**src/rtl/serial_pattern_detector.sv**
```systemverilog
// Serial bit-pattern detector: compares the last N accepted bits against a
// loadable pattern, with overlapping/non-overlapping hits and a saturating hit count.
module serial_pattern_detector #(
    parameter int             N       = 3,
    parameter int             CNT_W   = 8,
    parameter logic [N-1:0]   PAT_RST = N'(3'b110)
) (
    input  logic             clk,
    input  logic             rst,
    input  logic             str_in,
    input  logic             in_valid,
    input  logic [N-1:0]     pattern,
    input  logic             pat_load,
    input  logic             overlap,
    input  logic             cnt_clr,
    output logic [N-1:0]     str_out,
    output logic             match,
    output logic [CNT_W-1:0] match_cnt
);
    localparam int               FW       = $clog2(N + 1);
    localparam logic [FW-1:0]    FILL_MAX = FW'(N);
    localparam logic [FW-1:0]    FILL_HIT = FW'(N - 1);
    localparam logic [CNT_W-1:0] CNT_MAX  = {CNT_W{1'b1}};

    logic [N-1:0]     hist_q, hist_d;
    logic [N-1:0]     pat_q, pat_d;
    logic [FW-1:0]    fill_q, fill_d;
    logic             match_q, match_d;
    logic [CNT_W-1:0] cnt_q, cnt_d;
    logic [N-1:0]     shifted;
    logic             hit;

    always_comb begin
        shifted = {hist_q[N-2:0], str_in};
        // fill tracks how many history bits are fresh enough to take part in a hit
        hit     = in_valid && !pat_load && (fill_q >= FILL_HIT) && (shifted == pat_q);

        hist_d  = hist_q;
        pat_d   = pat_q;
        fill_d  = fill_q;
        match_d = hit;
        cnt_d   = cnt_q;

        if (in_valid) begin
            hist_d = shifted;
            if (hit && !overlap)
                fill_d = '0;
            else if (fill_q != FILL_MAX)
                fill_d = fill_q + FW'(1);
        end

        // a load restarts the fill even without a valid bit, so the new pattern
        // only ever matches N fresh bits
        if (pat_load) begin
            pat_d  = pattern;
            fill_d = '0;
        end

        if (cnt_clr)
            cnt_d = hit ? CNT_W'(1) : '0;
        else if (hit && cnt_q != CNT_MAX)
            cnt_d = cnt_q + CNT_W'(1);
    end

    always_ff @(posedge clk) begin
        if (!rst) begin
            hist_q  <= '0;
            pat_q   <= PAT_RST;
            fill_q  <= '0;
            match_q <= 1'b0;
            cnt_q   <= '0;
        end else begin
            hist_q  <= hist_d;
            pat_q   <= pat_d;
            fill_q  <= fill_d;
            match_q <= match_d;
            cnt_q   <= cnt_d;
        end
    end

    assign str_out   = hist_q;
    assign match     = match_q;
    assign match_cnt = cnt_q;
endmodule

```
**config.mk**
```make
export PLATFORM = ihp-sg13g2
export DESIGN_NAME = serial_pattern_detector
export DESIGN_NICKNAME = d
export VERILOG_FILES = /design/src/rtl/serial_pattern_detector.sv
export SDC_FILE = /design/constraint.sdc
export NUM_CORES = 1
export LEC_CHECK = 0
export BUFFER_PORTS_ARGS = -buffer_cell sg13g2_buf_4
export CAP_MARGIN = 30
export CORE_AREA = 22 22 85 88
export DETAILED_ROUTE_END_ITERATION = 10
export DIE_AREA = 0 0 107 110
export PLACE_DENSITY = 0.66
export SYNTH_ARGS = -nofsm -noshare
export SYNTH_HDL_FRONTEND = slang
export SYNTH_SLANG_ARGS = --single-unit
```
**constraint.sdc**
```tcl
create_clock -name clk -period 1.3 [get_ports clk]
set_input_delay 0.325 -clock clk [delete_from_list [all_inputs] [get_ports clk]]
set_output_delay 0.325 -clock clk [all_outputs]
set_load 0.02 [all_outputs]
```
==> flow_metrics.tcl, run 1 <==
set metrics [dict create \
    drt_wl_total_mm 2.81 \
    critPathMaxFanout 7 \
    grt_max_degree 9 \
    irDropWorstVdd_mv 2.22 \
    crit_buf_inv 2 \
    rows 17 \
    antenna_found_initial 0 \
    endpoint_kind "flip-flop" \
    syn_avg_cell_area_um2 18.2 \
    place_ws_ps 56.4 \
    cts_buffer_depth 2 \
    grt_pass1_wl_mm 4.43 \
    port_buffers 21 \
    fin_skew_ps 6.18 \
    dpl-instance-area_mm2 0.00200 \
    finalNetCount 142 \
    layout_common_cells "21 x buf_4, 17 x dfrbpq_1, 17 x tiehi" \
    arrival_ps 1110 \
    maxCapViolations 0 \
    synthCells 88 \
    synth.yosys.seq_area_share_pct 52.0 \
    worstSetupStartpointType "input port" \
    wl_metal2_mm 1.55 \
    postCtsSetupRepairBufs 0 \
    viasPerCell 5.41 \
    crit_type "in -> reg" \
    htreeDepth 2 \
    ant_nets 0 \
    max_freq_ghz 0.962 \
    hold_path_class "in -> reg" \
    worstPathCellList "buf_4, nand3b_1, nor4_2, buf_1, and4_1, nor3_1" \
    dr.first_iter.drc_count 48 \
    relSlewSlack_pct 92.8 \
    wl_metal4_um 67 \
    n_antenna_cell 0 \
    hold_viol 0 \
    root_buffer "buf_2" \
    cp_top_family "simple AND/OR/NAND/NOR gates" \
    status "complete, no violations" \
    drc_errors 0 \
    n_fill_cell 246 \
    grt_pass1_vias 727 \
    fanout_violations 0 \
    rsz0062_at_grt "no" \
    taps 0 \
    clkSinkCount 17 \
    globalRouteTotalUtil_pct 3.62 \
    start_util_pct 39.6 \
    clock_latency_ps 190 \
    layout_commonest_cell "buf_4" \
    worstMarginPinSlew_ps 180 \
    io_pins 22 \
    r2r_slack_ps 260 \
    ys_types 27 \
    worst_ep_required_time_ps 1370 \
    num_vias 719 \
    grt_overflow 0 \
    cts-resized-gates 0 \
    dr.pass1.iters 4 \
    setup-tns-final_ps 0 \
    drv_slew 0 \
    cts_tree "built" \
    yosys_warnings 1 \
    max_stage_delay_ps 210 \
    setup_viol 0 \
    finalCritPeriodShare_pct 80.0 \
    metal3_length_mm 1.19 \
    fin_ws_ps 260 \
    ys_ff_latch 17 \
    critPathSlowestCell "nor4_2" \
    area_growth_pct 29.1 \
    cts_buffers 5 \
    die_area_mm2 0.0118 \
    cellPowerDensity_mw_per_mm2 474 \
    hpwlAfterDp_mm 2.25 \
    gp_congestion 0.484 \
    syn_area_mm2 0.00160 \
    core_mm2 0.00404 \
    wire_per_inst_um 21.1 \
    drive_above_1_share_pct 22.6 \
    layout_min_cycle_time_ps 1040 \
    die_w_um 107 \
    fin_area_mm2 0.00207 \
    die_h_um 110 \
    clk_pin_slew_ps 60 \
    leakage_uw 0.132 \
    hold_buffers 0 \
]
==> per-layer routing <==
metal | vias to the layer above | part of all wire (%) | track usage [%]
Metal5 | - | 0 | 0
Metal4 | 0 | 2.4 | 0
Metal3 | 13 | 42 | 5.41
Metal2 | 305 | 55 | 9.52
Metal1 | 401 | - | -
==> synthesized netlist by cell type <==
| library cell | number | share of area [%] |
|---|---|---|
| a21o_1 | 1 | 0.79 |
| a21oi_1 | 6 | 3.4 |
| a221oi_1 | 1 | 0.91 |
| and2_1 | 5 | 2.8 |
| and3_1 | 3 | 2.4 |
| and4_1 | 3 | 2.7 |
| buf_1 | 2 | 0.91 |
| buf_8 | 1 | 1.5 |
| dfrbpq_1 | 17 | 52 |
| inv_1 | 3 | 1.0 |
| mux2_1 | 2 | 2.3 |
| mux2_2 | 3 | 3.7 |
| nand2_1 | 5 | 2.3 |
| nand2b_1 | 3 | 1.7 |
| nand3_1 | 3 | 1.7 |
| nand3b_1 | 1 | 0.79 |
| nand4_1 | 6 | 4.1 |
| nor2_1 | 6 | 2.7 |
| nor3_1 | 3 | 1.7 |
| nor4_1 | 1 | 0.68 |
| nor4_2 | 1 | 1.4 |
| o21ai_1 | 4 | 2.3 |
| or2_1 | 1 | 0.57 |
| or3_1 | 2 | 1.6 |
| or4_1 | 1 | 0.91 |
| tiehi | 1 | 0.45 |
| xor2_1 | 3 | 2.7 |
==> final cells by class <==
cell class                      instances  area, um2  area share, %
Multi-Input combinational cell         64        706           34.2
Timing Repair Buffer                   24        327           15.8
Clock buffer                            5       45.4           2.19
Tie cell                               17        123           5.97
Clock inverter                          3       16.3          0.790
Sequential cell                        17        833           40.3
Inverter                                3       16.3          0.790
==> registers in the layout (all words and copies together), names as in the netlist <==
register   flops
match_cnt      8
pat_q          3
str_out        3
fill_q         2
match          1
==> final timing paths <==
kind         startpoint            to  depth (start not counted)
max            in_valid  match_cnt[6]                          6
min                 rst  match_cnt[0]                          2
max reg2reg   fill_q[1]  match_cnt[6]                          5
min reg2reg   fill_q[1]     fill_q[1]                          2
==> through the flow <==
step	power (uW)	hold WS [ps]	utilization [%]	cells
floorplan	763	275	-	104
global placement	786	295	49.6	125
detailed placement	787	307	49.6	125
CTS	987	293	51.1	133
global route	1010	275	51.1	133
finish	980	296	51.1	133
==> report_power, final <==
group | internal [uW] | switching [uW]
clock network | 83.2 | 121
registers | 711 | 5.37
logic | 32.1 | 27.1
==> logic make-up after synthesis <==
kind of cell / after synthesis / synth area share (%)
simple gates: 44 / 28.0
flops: 17 / 52.0
compound gates: 12 / 7.37
buf+inv: 6 / 3.40
mux: 5 / 6.01
xor+xnor: 3 / 2.72
other cells: 1 / 0.454
(Power assumes the default switching activity.)
==> run 2, diff against run 1 <==
Clock period 1.3 ns to 0.85 ns, I/O delays scaled along.
==> run 2 against run 1 <==
The flow now finishes with violations (negative setup slack). First-iteration DRC count down 35%. Worst hold slack lost 75 ps. Register-to-register slack lost 420 ps. Non-clock buffer count is 30 higher. Die area stayed put. Sequential share of layout area fell by 5.1 points. Cell count grew 23%. Sequential cell count unchanged. Via count grew 12%. Largest cell class unchanged. Critical endpoint is now match_cnt[4]. Clock power up 52%. Cell area is 16% higher.
==> flow_metrics.tcl, run 2 (synthesis results as in run 1) <==
set metrics [dict create \
    area_growth_pct 50.1 \
    drive_above_1_share_pct 34.4 \
    dr.pass1.iters 4 \
    rows 17 \
    io_pins 22 \
    n_fill_cell 217 \
    drc_errors 0 \
    hold_path_class "in -> reg" \
    place_inst 152 \
    critPathMaxFanout 6 \
    worstMarginPinSlew_ps 200 \
    maxCapViolations 0 \
    fin_ws_ps -162 \
    max_freq_ghz 0.988 \
    fanout_violations 0 \
    p_sw_share_pct 15.9 \
    dpl-instance-area_mm2 0.00221 \
    relSlewSlack_pct 92.0 \
    hold_start "pattern[1]" \
    grt_overflow 0 \
    place_ws_ps -266 \
    p_int_uw 1280 \
    hold-worst-slack_ps 221 \
    cellPowerDensity_mw_per_mm2 632 \
    crit_type "reg -> reg" \
    clock_latency_ps 190 \
    instances_no_fill 163 \
    p_seq_share_pct 72.3 \
    endpoint_kind "flip-flop" \
    layout_common_cells "22 x buf_4, 22 x buf_1, 17 x tiehi" \
    num_vias 803 \
    setup_viol 11 \
    largest_reg_flops 8 \
    irDropWorstVdd_mv 3.64 \
    wire_per_inst_um 19.8 \
    worstSetupStartpointType "flip-flop" \
    startpoint "fill_q[1]" \
    die_w_um 107 \
    finalNetCount 172 \
    use_metal2_pct 10.5 \
    grt_pass1_wl_mm 5.02 \
    htreeDepth 2 \
    metal3_usage_pct 6.15 \
    gr-usage-metal4_pct 0 \
    port_buffers 21 \
    drt_wl_total_mm 3.23 \
    viasPerCell 4.93 \
    gp_congestion 0.484 \
    grt_max_degree 9 \
    cts_buffer_depth 2 \
    grt_busiest_layer "Metal2" \
    cts_tree "built" \
    arrival_ps 1080 \
    pwr-share-comb_pct 7.1 \
    fin_area_mm2 0.00240 \
    drv_slew 0 \
    r2r_slack_ps -160 \
    worst_ep_required_time_ps 920 \
    grt_pass1_vias 861 \
    hold_viol 0 \
    rsz0062_at_grt "yes" \
    r2r-start "fill_q[1]" \
    clkPwrFrac_pct 20.5 \
    finalCritPeriodShare_pct 119 \
    clkSinkCount 17 \
    cts_buffers 5 \
    clk_pin_slew_ps 50 \
    antenna_found_initial 0 \
    violations "negative setup slack" \
    n_antenna_cell 0 \
    switching_power_uw 241 \
    start_util_pct 39.6 \
    die_h_um 110 \
    layout_min_cycle_time_ps 1010 \
    die_area_mm2 0.0118 \
    taps 0 \
    status "finished, violations left" \
    ant_nets 0 \
    globalRouteTotalUtil_pct 4.03 \
    hpwlAfterDp_mm 2.52 \
    core_mm2 0.00404 \
    root_buffer "buf_2" \
    dr.first_iter.drc_count 31 \
    leakage_uw 0.117 \
    fin_skew_ps 5.55 \
]
==> run 2: layer usage <==
| metal | routed length (um) | vias up |
|---|---|---|
| Metal1 | - | 464 |
| Metal2 | 1890 | 339 |
| Metal3 | 1340 | 0 |
| Metal4 | 0 | 0 |
| Metal5 | 0 | - |
==> run 2: power groups by stage <==
stage	sequential [uW]	clock (uW)	combinational, uW
after global routing	1100	350	119
final	1100	312	109
after CTS	1100	316	107
after detailed placement	1110	0	105
after global placement	1110	0	103
after floorplan	1120	0	58.1
==> run 2: worst max-delay path, stage by stage, from the launching register on <==
cell and delay (ps):
dfrbpq_1 190, nand3b_1 120, buf_1 90, or4_1 270, or3_1 170, a21oi_2 60
==> run 2: final timing paths <==
kind,depth (start not counted),endpoint
max,5,match_cnt[4]
min,3,pat_q[1]
max reg2reg,5,match_cnt[4]
min reg2reg,2,fill_q[1]
==> run 2: repair_timing <==
item / 4_1_cts / 5_1_grt
setup endpoints to repair: 15 / 19
pin swaps: 7 / 10
setup buffers: 2 / 1
hold buffers: 0 / 0
resized for setup: 8 / 16
==> run 2: layout make-up <==
class / count / area [um2] / share of cell area (%)
Clock buffer: 5 / 45.4 / 1.89
Clock inverter: 3 / 16.3 / 0.680
Inverter: 3 / 16.3 / 0.680
Multi-Input combinational cell: 64 / 757 / 31.5
Sequential cell: 17 / 846 / 35.2
Tie cell: 17 / 123 / 5.14
Timing Repair Buffer: 54 / 599 / 24.9
==> run 2: through the flow <==
stage | total power, uW | setup TNS [ps] | util (%)
after global routing | 1570 | -2160 | 59.5
after CTS | 1520 | -1480 | 57.2
after global placement | 1220 | -2270 | 54.7
after floorplan | 1170 | -1150 | -
after detailed placement | 1220 | -2440 | 54.7
final | 1520 | -1430 | 59.5
==> run 3, diff against run 2 <==
Settings changed: ABC_AREA set to 1, CTS_CLUSTER_DIAMETER set to 200, PLACE_DENSITY 0.66 to unset.
==> run 3 against run 2 <==
The run still ends with negative setup slack unresolved. Total power grew 2.6%. Critical path depth up 2. Sequential power barely moved. Setup slack lost 32 ps. Sequential share of layout area rose by 1.3 points. Area after synthesis decreased by 3.1%. Cell area shrank 3.5%. Clock power shrank 2%. Count of clock-buffer cells in the layout did not move. Critical endpoint is now match_cnt[2]. Largest power group unchanged.
==> flow_metrics.tcl, run 3 <==
set metrics [dict create \
    viasPerCell 4.55 \
    ys_types 17 \
    area_growth_pct 49.5 \
    status "finished, violations left" \
    fin_ws_ps -195 \
    root_buffer "buf_2" \
    layout_commonest_cell "buf_1" \
    cts_buffer_depth 2 \
    cts_buffers 5 \
    endpoint_kind "flip-flop" \
    grt_pass1_vias 854 \
    start_util_pct 38.4 \
    synthCells 103 \
    arrival_ps 1110 \
    metal3_length_mm 1.14 \
    gp_congestion 0.478 \
    cellPowerDensity_mw_per_mm2 672 \
    layout_common_cells "30 x buf_1, 24 x inv_1, 20 x buf_4" \
    fin_area_mm2 0.00232 \
    fin_skew_ps 9.60 \
    layout_min_cycle_time_ps 1040 \
    irDropWorstVdd_mv 13.9 \
    critPathMaxFanout 6 \
    worst_ep_required_time_ps 910 \
    n_fill_cell 244 \
    fanout_violations 0 \
    die_w_um 107 \
    grt_max_degree 8 \
    dpl-instance-area_mm2 0.00220 \
    finalNetCount 192 \
    drt_wl_total_mm 2.99 \
    worstSetupStartpointType "flip-flop" \
    yosys_warnings 1 \
    io_pins 22 \
    wl_metal2_mm 1.81 \
    switching_power_uw 258 \
    port_buffers 21 \
    crit_type "reg -> reg" \
    syn_avg_cell_area_um2 15.1 \
    maxCapViolations 0 \
    clkSinkCount 17 \
    relSlewSlack_pct 94.2 \
    num_vias 833 \
    wire_per_inst_um 16.3 \
    largest_reg_flops 8 \
    yosysTopAreaCell "dfrbpq_1" \
    dr.pass1.iters 4 \
    setup_viol 11 \
    p_total_uw 1560 \
    syn_area_mm2 0.00155 \
    leakage_uw 0.117 \
    hold_viol 0 \
    finish.utilization_pct 57.4 \
    cts_tree "built" \
    drv_slew 0 \
    synth_top_area_share_pct 53.7 \
    p_sw_share_pct 16.6 \
    antenna_found_initial 0 \
    p_int_uw 1300 \
    globalRouteTotalUtil_pct 4.00 \
    htreeDepth 2 \
    core_mm2 0.00404 \
    yosysMostFrequentCell "inv_1" \
    die_h_um 110 \
    drc_errors 0 \
    rows 17 \
    clk_pin_slew_ps 60 \
    setup-tns-final_ps -1400 \
    p_seq_share_pct 71.3 \
    synth_common_cells "21 x inv_1, 17 x dfrbpq_1, 14 x a21oi_1" \
    die_area_mm2 0.0118 \
    taps 0 \
    dr.max_layer_used "Metal4" \
    wl_metal4_um 41 \
    clkPwrFrac_pct 19.6 \
    rsz0062_at_grt "yes" \
    finalCritPeriodShare_pct 123 \
    hpwlAfterDp_mm 2.48 \
    dr.first_iter.drc_count 44 \
    hold_path_class "in -> reg" \
    n_antenna_cell 0 \
    ys_top_cells_by_area "dfrbpq_1 54%, a21oi_1 8.2%, inv_1 7.4%" \
    grt_overflow 0 \
    synth.yosys.seq_area_share_pct 53.7 \
    ys_ff_latch 17 \
    worstMarginPinSlew_ps 145 \
    ant_nets 0 \
    pwr-share-comb_pct 9.1 \
    drive_above_1_share_pct 24.0 \
    violations "negative setup slack" \
    grt_pass1_wl_mm 4.81 \
    max_freq_ghz 0.957 \
    synth-main-ff-cell "dfrbpq_1" \
    clock_latency_ps 190 \
]
[run 3: cell count changes after synthesis, sizes merged, moves of 3 or more]
cell and delta:
buf -3, and2 -3, nand4 -5, mux2 -5
nand2 +10, and3 -3, o21ai +7, a21oi +8
nand3 +3, inv +18, and4 -3
[run 3: layout make-up]
| cell class | instances | area (um2) | share of cell area (%) |
|---|---|---|---|
| Tie cell | 17 | 123 | 5.32 |
| Clock inverter | 3 | 16.3 | 0.704 |
| Timing Repair Buffer | 56 | 577 | 24.9 |
| Inverter | 21 | 114 | 4.93 |
| Sequential cell | 17 | 846 | 36.5 |
| Multi-Input combinational cell | 64 | 597 | 25.7 |
| Clock buffer | 5 | 45.4 | 1.96 |
[run 3: per-stage QoR]
stage                     worst slack, ps  instances  hold WS [ps]
after floorplan                      -219        119           277
after global placement               -218        171           302
after detailed placement             -243        171           321
after CTS                            -222        182           173
after global routing                 -303        183           168
final                                -195        183           187
[run 3: timing repair]
item,CTS,global route
resized for setup,1,7
setup buffers,3,1
pin swaps,5,4
hold buffers,0,0
endpoints found under the setup margin,11,18
[run 3: power groups by stage]
stage          Clock [uW]  Combinational (uW)  Sequential [uW]
3_3_place_gp            0                 134             1130
5_1_grt               355                 158             1110
2_1_floorplan           0                52.8             1130
3_5_place_dp            0                 137             1130
6_report              305                 142             1110
4_1_cts               317                 137             1110
[run 3: final timing paths]
kind | startpoint | to | slack, ps | depth (start not counted)
max | match_cnt[0] | match_cnt[2] | -190 | 7
min reg2reg | fill_q[0] | fill_q[0] | 330 | 2
min | pattern[0] | pat_q[0] | 190 | 3
max reg2reg | match_cnt[0] | match_cnt[2] | -190 | 7
[run 3: worst max-delay path, stage by stage (launching register included)]
cell,delay (ps)
dfrbpq_2,200
nand3_1,130
nor3_2,120
nand4_1,140
nand2_2,90
nand2_2,100
nand2_2,50
nor2b_2,100
[run 3: metal layers]
layer	global-route usage, %	vias up
Metal1	-	481
Metal2	11.2	342
Metal3	5.48	10
Metal4	0	0
Metal5	0	-
[run 3: cells by family after synthesis]
kind of cell | Yosys count | share of synthesized area [%]
AOI/OAI and AO/OA | 25 | 14.6
xor gates and xnor gates | 3 | 2.81
other | 1 | 0.468
buffers and inverters | 21 | 7.37
and+or+nand+nor | 36 | 21.1
DFF | 17 | 53.7
